===== src/rtl/jtkunio_pkg.sv =====
// Shared types and constants for the jtkunio palette loader.
package jtkunio_pkg;

    localparam int unsigned PAL_AW  = 9;
    localparam int unsigned DEF_LEN = 512;

    typedef enum logic [2:0] {
        IDLE   = 3'd0,
        WAITVB = 3'd1,
        REQ    = 3'd2,
        WR     = 3'd3,
        FIN    = 3'd4
    } paldma_state_t;

endpackage


===== src/rtl/jtkunio_paldma_mux.sv =====
// Registered arbitration of the colmix palette bus between the CPU and the loader.
// The CPU always wins; the loader is told to hold its write for another cycle.
module jtkunio_paldma_mux
    import jtkunio_pkg::*;
#(
    parameter int unsigned AW = PAL_AW
)(
    input  logic          clk,
    input  logic          rst_n,
    input  logic          cpu_pal_cs,
    input  logic          cpu_wrn,
    input  logic [AW-1:0] cpu_addr,
    input  logic [7:0]    cpu_dout,
    input  logic          dma_req,
    input  logic [AW-1:0] dma_addr,
    input  logic [7:0]    dma_data,
    output logic          defer_c,
    output logic          pal_cs,
    output logic          pal_wrn,
    output logic [AW-1:0] pal_addr,
    output logic [7:0]    pal_din
);

    // A loader write collides with any CPU access in the same cycle
    assign defer_c = dma_req & cpu_pal_cs;

    // One-cycle registered bus: CPU first, then loader write, else idle
    always_ff @(posedge clk or negedge rst_n) begin
        if (!rst_n) begin
            pal_cs   <= 1'b0;
            pal_wrn  <= 1'b1;
            pal_addr <= '0;
            pal_din  <= '0;
        end else if (cpu_pal_cs) begin
            pal_cs   <= 1'b1;
            pal_wrn  <= cpu_wrn;
            pal_addr <= cpu_addr;
            pal_din  <= cpu_dout;
        end else if (dma_req) begin
            pal_cs   <= 1'b1;
            pal_wrn  <= 1'b0;
            pal_addr <= dma_addr;
            pal_din  <= dma_data;
        end else begin
            pal_cs   <= 1'b0;
            pal_wrn  <= 1'b1;
        end
    end

endmodule


===== src/rtl/jtkunio_paldma.sv =====
// Palette loader: copies LEN bytes from ROM into the colmix palette RAM during vblank.
module jtkunio_paldma
    import jtkunio_pkg::*;
#(
    parameter int unsigned AW     = PAL_AW,
    parameter int unsigned ROM_AW = 17,
    parameter int unsigned LEN    = DEF_LEN
)(
    input  logic              clk,
    input  logic              rst_n,
    input  logic              LVBL,
    input  logic              start,
    input  logic [ROM_AW-1:0] base,
    output logic              rom_cs,
    output logic [ROM_AW-1:0] rom_addr,
    input  logic [7:0]        rom_data,
    input  logic              rom_ok,
    input  logic              cpu_pal_cs,
    input  logic              cpu_wrn,
    input  logic [AW-1:0]     cpu_addr,
    input  logic [7:0]        cpu_dout,
    output logic              pal_cs,
    output logic              pal_wrn,
    output logic [AW-1:0]     pal_addr,
    output logic [7:0]        pal_din,
    output logic              busy,
    output logic              done
);

    // index carries one extra bit so a full 2^AW transfer can be counted
    localparam int unsigned  IW   = AW + 1;
    localparam logic [IW-1:0] LAST = IW'(LEN - 1);

    paldma_state_t     state, state_nxt;
    logic [IW-1:0]     index, index_nxt;
    logic [ROM_AW-1:0] base_l, base_nxt;
    logic [7:0]        data_l, data_nxt;
    logic              dma_req_c;
    logic              defer_c;

    assign dma_req_c = (state == WR);

    // Next-state logic; blank end is only honoured between bytes
    always_comb begin
        state_nxt = state;
        index_nxt = index;
        base_nxt  = base_l;
        data_nxt  = data_l;
        case (state)
            IDLE: begin
                if (start) begin
                    base_nxt  = base;
                    index_nxt = '0;
                    state_nxt = LVBL ? WAITVB : REQ;
                end
            end
            WAITVB: begin
                if (!LVBL) state_nxt = REQ;
            end
            REQ: begin
                // rom_cs is held until the ROM answers, even past blank end
                if (rom_ok) begin
                    data_nxt  = rom_data;
                    state_nxt = WR;
                end
            end
            WR: begin
                if (!defer_c) begin
                    if (index == LAST) begin
                        state_nxt = FIN;
                    end else begin
                        index_nxt = index + IW'(1);
                        state_nxt = LVBL ? WAITVB : REQ;
                    end
                end
            end
            FIN: begin
                state_nxt = IDLE;
            end
            default: begin
                state_nxt = IDLE;
            end
        endcase
    end

    // State, datapath and registered status outputs
    always_ff @(posedge clk or negedge rst_n) begin
        if (!rst_n) begin
            state    <= IDLE;
            index    <= '0;
            base_l   <= '0;
            data_l   <= '0;
            rom_cs   <= 1'b0;
            rom_addr <= '0;
            busy     <= 1'b0;
            done     <= 1'b0;
        end else begin
            state  <= state_nxt;
            index  <= index_nxt;
            base_l <= base_nxt;
            data_l <= data_nxt;
            rom_cs <= (state_nxt == REQ);
            if (state_nxt == REQ) begin
                rom_addr <= base_nxt + ROM_AW'(index_nxt);
            end
            busy <= (state_nxt == WAITVB) || (state_nxt == REQ) || (state_nxt == WR);
            done <= (state_nxt == FIN);
        end
    end

    jtkunio_paldma_mux #(
        .AW(AW)
    ) u_mux (
        .clk        (clk),
        .rst_n      (rst_n),
        .cpu_pal_cs (cpu_pal_cs),
        .cpu_wrn    (cpu_wrn),
        .cpu_addr   (cpu_addr),
        .cpu_dout   (cpu_dout),
        .dma_req    (dma_req_c),
        .dma_addr   (index[AW-1:0]),
        .dma_data   (data_l),
        .defer_c    (defer_c),
        .pal_cs     (pal_cs),
        .pal_wrn    (pal_wrn),
        .pal_addr   (pal_addr),
        .pal_din    (pal_din)
    );

endmodule


===== config.mk =====
export PLATFORM = asap7
export DESIGN_NAME = jtkunio_paldma
export DESIGN_NICKNAME = d
export VERILOG_FILES = /design/src/rtl/jtkunio_pkg.sv /design/src/rtl/jtkunio_paldma_mux.sv /design/src/rtl/jtkunio_paldma.sv
export SDC_FILE = /design/constraint.sdc
export NUM_CORES = 1
export LEC_CHECK = 0
export BUFFER_PORTS_ARGS = -buffer_cell BUFx2_ASAP7_75t_R
export CAP_MARGIN = 25
export CORE_MARGIN = 1.2
export CORE_UTILIZATION = 50
export CORNER = WC
export CTS_CLUSTER_SIZE = 25
export DETAILED_ROUTE_END_ITERATION = 10
export GPL_TIMING_DRIVEN = 0
export PLACE_DENSITY = 0.84
export SLEW_MARGIN = 25
export SYNTH_ARGS = -nofsm -noshare
export SYNTH_HDL_FRONTEND = slang
export SYNTH_SLANG_ARGS = --single-unit

===== constraint.sdc =====
# times in ps, capacitances in fF
create_clock -name clk -period 2520 [get_ports clk]
set_input_delay 252 -clock clk [delete_from_list [all_inputs] [get_ports clk]]
set_output_delay 252 -clock clk [all_outputs]
set_load 0.5 [all_outputs]

After elaboration in Yosys (flattened, before gate mapping). Index checks and enable logic that the tools add are counted.

Output and inout bits: 39. Logic and storage cells: 49. Register bits: 77. Input port bits: 49.

Multiplexer cells: 21. Eq/ne operators: 8. Add/sub/neg operators: 2. Bitwise operators: 1. Reductions and logical operators: 5.

Operators with widths (number): two-way mux 17 bit (2); two-way mux 10 bit (3); one-hot mux 10 bit (2 select lines) (1); two-way mux 9 bit (2); adder 17 x 10 -> 17 bit (1); two-way mux 8 bit (2); two-way mux 3 bit (5); == test 3 x 2 -> 1 bit (second input constant) (4); one-hot mux 3 bit (4 select lines) (1); adder 10 x 1 -> 10 bit (second input constant) (1); == test 10 x 9 -> 1 bit (second input constant) (1); == test 3 x 1 -> 1 bit (second input constant) (2); two-way mux 1 bit (4); == test 3 bit (second input constant) (1); zero test 3 bit (1); logical OR 1 bit (2); two-way mux 2 bit (1); AND reduction 2 bit (1); nonzero test 2 bit (1); AND 1 bit (1).

Logic depth before layout (Yosys ltp). Gate-level depths: netlist (run 1).

Depth after elaboration: 7. Depth in mapped cells: 23. Depth with buffers taken out: 17.

Modules after synthesis. Synthesis (run 1) repeated with hierarchy kept, for this count alone.

Cells, all modules: 520. Area total of the unflattened synthesis: 69.503 µm².

Modules (own cells, without submodules): jtkunio_paldma (cells each 400, area an instance 53.552 µm², sequential area each 21.608 µm², times used 1); jtkunio_paldma_mux (cells each 120, area an instance 15.951 µm², sequential area each 7.203 µm², times used 1).

Worst setup path before layout (run 1). OpenSTA, ideal clock, no wires.

Path type: in2reg. Start point: input start. End point: register rom_addr[16]. Stages: 22. Arrival time: 1104.4 ps. Buffers on the path: 6. Required time: 2509.4 ps. Slack: 1405.1 ps. Cells stage by stage: INVx1 > OR4x1 > BUFx3 > BUFx2 > BUFx2 > NAND2x1 > OA21x2 > BUFx2 > AND2x2 > FAx1 > INVx1 > FAx1 > INVx1 > NOR2x1 > AO222x2 > OA31x2 > MAJx2 > OA211x2 > BUFx6f > OR4x1 > OA211x2 > BUFx6f.

Longest elaborated chain between the ends: 3. Elaborated cells on any way between the ends: 8. Those cells by class: 1 x add/sub; 1 x eq/ne; 6 x mux.

RTL lines: start: declaration (line jtkunio_paldma.sv:12) `input logic start,`; two-way mux 17 bit (line jtkunio_paldma.sv:51) `if (start) begin`; two-way mux 17 bit (line jtkunio_paldma.sv:49) `case (state)`; named net base_nxt[0] (line jtkunio_paldma.sv:36) `logic [ROM_AW-1:0] base_l, base_nxt;`; adder 17 x 10 -> 17 bit (line jtkunio_paldma.sv:104) `rom_addr <= base_nxt + ROM_AW'(index_nxt);`; end signal: assignment (line jtkunio_paldma.sv:104); end: declaration (line jtkunio_paldma.sv:15) `output logic [ROM_AW-1:0] rom_addr,`.

The timed path passes the listed nets, and every way through them passes these cells. A chain may end at the register's enable or synchronous reset.

Final worst setup path (run 1). Same ends and word-level chain as after synthesis.

==> out/metrics.csv, run 1 <==
metric,value,unit
cpMostUsedCell,BUFx2,
holdBufCountCts,0,
grt_pass1_vias,4628,
cts_tree,done,
p_comb_frac,0.596,
hold_slack,97.8,ps
tns,0,ps
hp-class,reg2reg,
routedWlPerCell,1.80,um
start_kind,input port,
cts.sinks,76,
critPathRequiredTime,2606,ps
critPathSlowestCell,AO222x2,
grt_overflow,0,
grtUsageTotal,0.0850,
p_switching,0.0634,mW
synth_compound_area_frac,0.197,
fin_crit,1126,ps
path_max_fanout,10,
core,130,sq um
path_clk_slew,34,ps
grt_pass1_wl,2.12,mm
power.internal,0.108,mW
ios,88,
gp_congestion,0.563,
ir_worst_vdd,0.615,mV
rsz0062_at_grt,false,
synth-adder-area-share,0.0160,
critPathTopFamily,buffers and inverters,
nets,713,
multi_input_area,30.9,sq um
period_share,0.447,
async_flop_share,1.00,
yosys.area.top_type,DFFASRHQNx1,
die_height,13.9,um
synth_area_leaders,"DFFASRHQNx1 43%, NAND2x1 6.3%, AO21x1 5.8%",
cp.buffers_inverters,10,
cts_repair_resize_count,0,
cp-end-kind,flop,
viasPerCell,6.61,
postCtsSetupBuffers,0,
synthTopCellsByCount,"76 x DFFASRHQNx1, 69 x INVx1, 48 x NAND2x1",
fillers,677,
htree_levels,3,
num_rows,42,
dieArea,194,sq um
p_per_area,2130,nW/um^2
syn2layout_area_growth,21.6,%
pwr-share-clk,0.107,
switching_share,0.367,
die_w,13.9,um
drc,0,
grt_max_degree,38,
worst-r2r-setup-slack,1397,ps
status,completed,
syn_area,66.6,sq um
ys_ff_latch,76,
synth.distinct_cells,40,
port_buffers,86,
cts_max_path_buffers,2,
yosys.area_share.simple,0.215,
synth_comb_area_leader,simple AND/OR/NAND/NOR gates,
clk_latency,92,ps
vias,4961,
drive_gt1_frac,0.392,
maxCapViolCount,0,
synth-xor-area-share,0.0363,
antenna_cells,0,
cts-root-buf,BUFx4,
leakagePower,765,nW
ys.warnings.count,1,
initial_core_util,0.513,
synth.avg_cell_area,0.137,sq um
slew-limit-headroom,0.666,
wirelength,1.35,mm
slowest_delay,66,ps
tightest_slew,107,ps
drtPass1Iterations,3,
ant_nets,0,
hold_violations,0,
hpwl,1.04,mm
final_max_slew_viol_count,0,
drt_iter0_markers,175,
fin_skew,5.88,ps
numCtsBuffers,9,
synthFlopType,DFFASRHQNx1,
ys_seq_area_frac,0.432,
cp.arrival,1212,ps
syn_inst,488,
criticalPathCategory,in2reg,
yosys.area.top_type_share,0.432,
finalSetupViolCount,0,
path_cells,BUFx2 > INVx1 > OR4x1 > BUFx3 > BUFx2 > BUFx2 > NAND2x1 > OA21x2 > BUFx2 > AND2x2 > FAx1 > INVx1 > FAx1 > INVx1 > NOR2x1 > AO222x2 > OA31x2 > MAJx2 > OA211x2 > BUFx6f > OR4x1 > OA211x2 > BUFx6f,
power_frac_seq,0.297,
ff_latch_area,28.8,sq um
fmax,888,MHz
synth.most_common_cell,DFFASRHQNx1,
flip-flops by register name, indices dropped and copies added (netlist names):
name            flops
u_mux.pal_din       8
u_mux.pal_addr      9
data_l              8
busy                1
rom_cs              1
u_mux.pal_wrn       1
done                1
base_l             17
index              10
rom_addr           17
state               2
u_mux.pal_cs        1
cell type report:
type                            instances  area share
Inverter                               70      0.0380
Clock buffer                           12      0.0182
Timing Repair Buffer                   88      0.0858
Tap cell                               84      0.0302
Sequential cell                        76       0.356
Multi-Input combinational cell        297       0.382
Clock inverter                          3     0.00288
Tie cell                               76      0.0410
Buffer                                 44      0.0464
stage by stage:
step                      power, mW  cell area, sq um  setup WS (ps)  std cells   util
after floorplan               0.137              69.9           1405        563      -
after global placement        0.152              78.6           1322        733  0.606
after detailed placement      0.155              79.3           1309        735  0.611
after CTS                     0.173              81.0           1406        750  0.624
after global routing          0.180              81.0           1371        750  0.624
final                         0.173              81.0           1394        750  0.624
worst reg2reg max path, stage by stage, from the launching register on:
cell	delay, ps
DFFASRHQNx1	129
INVx1	57
OR4x1	66
BUFx3	45
BUFx2	62
BUFx2	66
NAND2x1	25
OA21x2	33
BUFx2	32
AND2x2	35
FAx1	24
INVx1	36
FAx1	50
INVx1	40
NOR2x1	26
AO222x2	66
OA31x2	44
MAJx2	49
OA211x2	53
BUFx6f	35
OR4x1	61
OA211x2	59
BUFx6f	27
logic make-up after synthesis:
logic type | count (synthesis)
flops | 76
buf+inv | 114
other cells | 1
fa+ha+maj | 7
simple gates | 156
compound gates | 119
xor+xnor | 15
cell usage in the layout (no fill, tap or decap), drive strengths merged, types with 2 or more instances in the layout:
cell type / count
AND2: 19
AND3: 12
AND4: 5
AO21: 44
AOI21: 2
AOI211: 2
BUF: 144
DFFASRHQN: 76
FA: 2
INV: 73
MAJ: 5
NAND2: 48
NOR2: 24
NOR3: 2
OA21: 29
OA211: 25
OA31: 5
OAI21: 6
OR2: 10
OR3: 18
OR4: 15
TIEHI: 76
XNOR2: 10
XOR2: 5
power by group through the flow:
stage / combinational [mW] / sequential (mW) / clock [mW]
2_1_floorplan: 0.0859 / 0.0512 / 0
3_3_place_gp: 0.101 / 0.0519 / 0
3_5_place_dp: 0.102 / 0.0521 / 0
4_1_cts: 0.103 / 0.0513 / 0.0187
5_1_grt: 0.108 / 0.0519 / 0.0196
6_report: 0.103 / 0.0513 / 0.0185
worst paths after layout:
path	from	to	depth (start not counted)
min reg2reg	rom_addr[8]$_DFFE_PN0P_	rom_addr[8]$_DFFE_PN0P_	1
max in group asynchronous	rst_n	u_mux.pal_wrn$_DFF_PN1_	2
min	rom_addr[8]$_DFFE_PN0P_	rom_addr[8]$_DFFE_PN0P_	1
max reg2reg	state[0]$_DFF_PN0_	rom_addr[16]$_DFFE_PN0P_	22
min in group asynchronous	rst_n	u_mux.pal_addr[2]$_DFFE_PN0P_	1
max	start	rom_addr[16]$_DFFE_PN0P_	23
layer usage:
layer,track usage,vias up,wire (um)
M7,0,-,0
M6,0,0,0
M5,0.0423,2,92
M4,0.0184,92,123
M3,0.172,328,676
M2,0.184,2676,455
M1,-,1863,-
(Power assumes the default switching activity.)
==> inputs of run 2 (changes only) <==
--- a/config.mk
+++ b/config.mk
@@ -13,7 +13,7 @@
 export CTS_CLUSTER_SIZE = 25
 export DETAILED_ROUTE_END_ITERATION = 10
 export GPL_TIMING_DRIVEN = 0
-export PLACE_DENSITY = 0.84
+export PLACE_DENSITY = 0.86
 export SLEW_MARGIN = 25
 export SYNTH_ARGS = -nofsm -noshare
 export SYNTH_HDL_FRONTEND = slang
==> constraint.sdc (replaced) <==
# times in ps, capacitances in fF
create_clock -name clk -period 1015 [get_ports clk]
set_input_delay 101.5 -clock clk [delete_from_list [all_inputs] [get_ports clk]]
set_output_delay 101.5 -clock clk [all_outputs]
set_load 0.5 [all_outputs]
==> run 2 against run 1 <==
Against the previous run: non-clock buffer count up 6; flip-flop and latch count unchanged; largest power group unchanged; global-route usage about the same; via count is essentially flat; critical path type is now reg2reg; core utilization grew 0.52 points; clock skew up 0.44 ps; critical path depth down 2; wire length up 0.30%; die area stayed put; combinational power grew to 2.5 times the previous value; critical endpoint unchanged; first-iteration DRC count shrank 47%.
==> out/metrics.csv, run 2 (synthesized netlist as in run 1, its figures left out) <==
metric,value,unit
slew-limit-headroom,0.560,
die_w,13.9,um
p_total,0.435,mW
dieArea,194,sq um
syn2layout_area_growth,22.6,%
ff_latch_area,28.8,sq um
drtPass1Iterations,4,
routedWlPerCell,1.78,um
status,completed,
reg2reg_from,done$_DFF_PN0_,
maxCapViolCount,0,
final_cell_mix,"126 x BUFx2, 76 x DFFASRHQNx1, 76 x TIEHIx1",
hold_violations,0,
top_regs,"base_l x17, rom_addr x17, index x10",
wirelength,1.35,mm
cts_max_path_buffers,2,
cp-end-kind,flop,
path_max_fanout,28,
ir_worst_vdd,1.74,mV
num_rows,42,
ios,88,
antenna_cells,0,
drt_iter0_markers,92,
initial_core_util,0.513,
cts_tree,done,
grt_pass1_vias,4627,
fillers,679,
port_buffers,86,
core,130,sq um
numCtsBuffers,9,
finalSetupViolCount,0,
htree_levels,3,
critPathRequiredTime,1103,ps
grtUsageTotal,0.0847,
hp-class,in2async,
cp.arrival,1070,ps
grt_overflow,0,
vias,4959,
hpwl,1.05,mm
tns,0,ps
rsz0062_at_grt,false,
cts.sinks,76,
final_max_slew_viol_count,0,
clk_latency,92,ps
cts_repair_resize_count,0,
leakagePower,776,nW
grt_pass1_wl,2.13,mm
fin_skew,6.32,ps
tightest_slew,141,ps
final_common_cell,BUFx2,
path_clk_slew,37,ps
drive_gt1_frac,0.401,
fin_crit,982,ps
gp_congestion,0.583,
period_share,0.967,
grt_max_degree,38,
p_per_area,5330,nW/um^2
cts-root-buf,BUFx4,
die_height,13.9,um
fmax,1020,MHz
criticalPathCategory,reg2reg,
ant_nets,0,
viasPerCell,6.55,
nets,719,
drc,0,
multi_input_area,30.9,sq um
crit_start,done$_DFF_PN0_,
start_kind,flop,
## run 2: cell types whose count changed in the layout (fill, tap and decap cells not counted)
cell	change
BUFx2	+7
BUFx10	+1
INVx1	-2
INVx2	+2
INVx3	-1
## run 2: path summary, 6_finish.rpt
| check | slack (ps) | depth (start not counted) | end |
|---|---|---|---|
| setup / recovery | 33 | 21 | rom_addr[16]$_DFFE_PN0P_ |
| hold / removal | 21 | 2 | u_mux.pal_addr[0]$_DFFE_PN0P_ |
| max in group asynchronous | 908 | 3 | u_mux.pal_wrn$_DFF_PN1_ |
| hold reg to reg | 99 | 2 | base_l[16]$_DFF_PN0_ |
| setup reg to reg | 33 | 21 | rom_addr[16]$_DFFE_PN0P_ |
| min in group clk | 32 | 2 | u_mux.pal_din[0]$_DFFE_PN0P_ |
## run 2: stage by stage
stage	utilization	setup slack, ps	area, sq um	hold slack [ps]	std cells
after floorplan	-	1.55	69.9	58.7	563
after global placement	0.606	-59.6	78.7	95.5	733
after detailed placement	0.611	-73.2	79.3	98.9	735
after CTS	0.629	27.4	81.6	18.7	756
after global routing	0.629	5.61	81.7	13.9	757
final	0.629	33.3	81.7	20.6	757
## run 2: critical path: stages (launching register included)
cell and delay (ps):
DFFASRHQNx1 86, BUFx3 40, INVx2 26, OR4x1 61, BUFx3 64, NAND2x1 33
OA21x2 36, BUFx2 33, AND2x2 34, FAx1 24, INVx1 32, FAx1 44
INVx1 33, NOR2x1 23, AO222x2 65, OA31x2 44, MAJx2 49, OA211x2 53
BUFx6f 36, OR4x1 57, OA211x2 60, BUFx6f 28
## run 2: report_power, final
group          internal (mW)  switching, mW
sequential             0.111         0.0145
clock                 0.0255         0.0240
combinational          0.140          0.120
total                  0.276          0.159
## run 2: repair_timing
action / CTS / global route
setup buffers: 7 / 1
pin swaps: 3 / 1
hold buffers: 1 / 0
hold endpoints to repair: 2 / 0
setup endpoints to repair: 5 / 1
## run 2: area by class of cell
| type | count | area share |
|---|---|---|
| tie cells | 76 | 0.0407 |
| flip-flops and latches | 76 | 0.353 |
| clock inverters | 2 | 0.00196 |
| clock buffers | 14 | 0.0214 |
| plain buffers | 41 | 0.0434 |
| multi-input cells | 297 | 0.379 |
| inverters | 70 | 0.0380 |
| well taps | 84 | 0.0300 |
| repair buffers | 97 | 0.0932 |
## run 2: metal layers
| metal | up-vias | track usage | routed length [um] |
|---|---|---|---|
| M1 | 1875 | - | - |
| M2 | 2665 | 0.183 | 456 |
| M3 | 326 | 0.173 | 678 |
| M4 | 93 | 0.0176 | 124 |
| M5 | 0 | 0.0402 | 91 |
| M6 | 0 | 0 | 0 |
| M7 | - | 0 | 0 |
==> inputs of run 3 (changes only) <==
--- a/config.mk
+++ b/config.mk
@@ -7,13 +7,15 @@
 export LEC_CHECK = 0
 export BUFFER_PORTS_ARGS = -buffer_cell BUFx2_ASAP7_75t_R
 export CAP_MARGIN = 25
+export CELL_PAD_IN_SITES_DETAIL_PLACEMENT = 2
+export CELL_PAD_IN_SITES_GLOBAL_PLACEMENT = 2
 export CORE_MARGIN = 1.2
-export CORE_UTILIZATION = 50
+export CORE_UTILIZATION = 34
 export CORNER = WC
 export CTS_CLUSTER_SIZE = 25
 export DETAILED_ROUTE_END_ITERATION = 10
 export GPL_TIMING_DRIVEN = 0
-export PLACE_DENSITY = 0.86
+export PLACE_DENSITY = 0.88
 export SLEW_MARGIN = 25
 export SYNTH_ARGS = -nofsm -noshare
 export SYNTH_HDL_FRONTEND = slang
==> run 3 against run 2 <==
Against the previous run: cell area increased by 0.34%; via count about the same; final cell count increased by 2.2%; register-to-register slack got worse by 12 ps; maximum frequency decreased by 1.2%; count of clock-buffer cells in the layout decreased by 3; core utilization decreased by 20 points; clock power decreased by 5.6%; non-clock buffer count decreased by 1; total power increased by 0.41%; wire length increased by 23%; critical path type unchanged.
==> out/metrics.csv, run 3 (synthesized netlist as in run 1, its figures left out) <==
metric,value,unit
final_max_slew_viol_count,0,
dp_cells,753,
viasPerCell,6.41,
hpwl,1.28,mm
cts_tree,done,
die_height,16.4,um
top_regs,"base_l x17, rom_addr x17, index x10",
p_per_area,5330,nW/um^2
drt_iter0_markers,105,
finalSetupViolCount,0,
fin_crit,994,ps
fmax,1010,MHz
m2_length,618,um
grtUsageTotal,0.0758,
initial_core_util,0.347,
cts.sinks,76,
hp-class,in2async,
die_w,16.4,um
drc,0,
cp.arrival,1087,ps
tightest_slew,118,ps
core,192,sq um
dpl_worst_slack,-90.8,ps
setup_slack,21.4,ps
antenna_cells,0,
slew-limit-headroom,0.631,
drive_gt1_frac,0.400,
grt_pass1_vias,5117,
final_common_cell,BUFx2,
hold_violations,0,
final_util,0.427,
vias,4958,
path_cells,BUFx6f > OR4x1 > OR4x2 > INVx1 > OR4x2 > OA21x2 > BUFx2 > AND2x2 > FAx1 > INVx1 > FAx1 > INVx1 > NOR2x1 > AO222x2 > OA31x2 > MAJx2 > OA211x2 > BUFx6f > OR4x1 > OA211x2 > BUFx6f,
syn2layout_area_growth,23.0,%
dieArea,269,sq um
drtPass1Iterations,3,
num_rows,51,
cp-end-kind,flop,
ir_worst_vdd,1.22,mV
gp_congestion,0.544,
cts_max_path_buffers,2,
clk_latency,94,ps
grt_max_degree,37,
hold_slack,19.2,ps
critPathRequiredTime,1108,ps
fin_skew,6.40,ps
nets,718,
port_buffers,86,
leakagePower,771,nW
ios,88,
ant_nets,0,
placed_area,79.9,sq um
htree_levels,3,
top_layer_used,M5,
p_total,0.437,mW
cts-root-buf,BUFx4,
grt_pass1_wl,2.58,mm
routedWlPerCell,2.15,um
post-route-cell-area,82.0,sq um
grt_overflow,0,
criticalPathCategory,reg2reg,
critPathSlowestCell,DFFASRHQNx1,
tns,0,ps
status,completed,
numCtsBuffers,9,
path_clk_slew,38,ps
start_kind,flop,
wl_m3,873,um
rsz0062_at_grt,false,
stdcell_count,774,
maxCapViolCount,0,
dr_wl_m4,90,um
period_share,0.979,
path_max_fanout,9,
final_cell_mix,"124 x BUFx2, 76 x DFFASRHQNx1, 76 x TIEHIx1",
slowest_delay,99,ps
fillers,1265,
wirelength,1.66,mm
run 3: changes by cell type in the layout (fill, tap and decap cells not counted):
cell / before / now
BUFx4f: 0 / 1
BUFx2: 126 / 124
BUFx3: 3 / 2
BUFx10: 2 / 1
BUFx8: 2 / 1
INVx5: 0 / 1
INVx3: 1 / 3
run 3: routing by layer:
metal,vias up,global-route usage
M7,-,0
M6,0,0
M5,0,0.0252
M4,89,0.0179
M3,195,0.166
M2,2800,0.157
M1,1874,-
run 3: final cells by class:
class / count / area, sq um / share of cell area
flip-flops and latches: 76 / 28.8 / 0.351
multi-input cells: 297 / 30.9 / 0.377
well taps: 102 / 2.97 / 0.0363
repair buffers: 97 / 7.61 / 0.0928
tie cells: 76 / 3.32 / 0.0406
clock inverters: 5 / 0.408 / 0.00498
clock buffers: 11 / 1.30 / 0.0158
plain buffers: 40 / 3.50 / 0.0427
inverters: 70 / 3.11 / 0.0379
run 3: timing repair:
| item | CTS | global route |
|---|---|---|
| hold buffers | 1 | 0 |
| endpoints found under the setup margin | 6 | 2 |
| cloned | 0 | 0 |
| setup buffers | 8 | 0 |
| pin swaps | 3 | 1 |
| endpoints found under the hold margin | 4 | 0 |
| gates resized for setup | 0 | 2 |
run 3: where the power goes:
group / total [mW] / internal (mW) / switching, mW
sequential: 0.126 / 0.111 / 0.0151
clock: 0.0468 / 0.0202 / 0.0266
combinational: 0.264 / 0.139 / 0.124
total: 0.437 / 0.270 / 0.166
run 3: worst paths after layout:
check,startpoint,endpoint,slack (ps),cells after the start
setup / recovery,index[1]$_DFF_PN0_,rom_addr[16]$_DFFE_PN0P_,21,21
hold / removal,rst_n,u_mux.pal_addr[0]$_DFFE_PN0P_,19,2
setup reg to reg,index[1]$_DFF_PN0_,rom_addr[16]$_DFFE_PN0P_,21,21
hold reg to reg,rom_addr[8]$_DFFE_PN0P_,rom_addr[8]$_DFFE_PN0P_,96,1
max in group asynchronous,rst_n,u_mux.pal_wrn$_DFF_PN1_,902,3
min in group clk,cpu_dout[7],u_mux.pal_din[7]$_DFFE_PN0P_,31,2
run 3: worst max-delay path: cells and delay by family (launching register included):
family	cells	cell delay, ps
AND/OR/NAND/NOR	6	293
adder cells (fa/ha/maj)	3	121
buffers and inverters	7	219
flip-flops	1	99
AO/OA/AOI/OAI	5	255
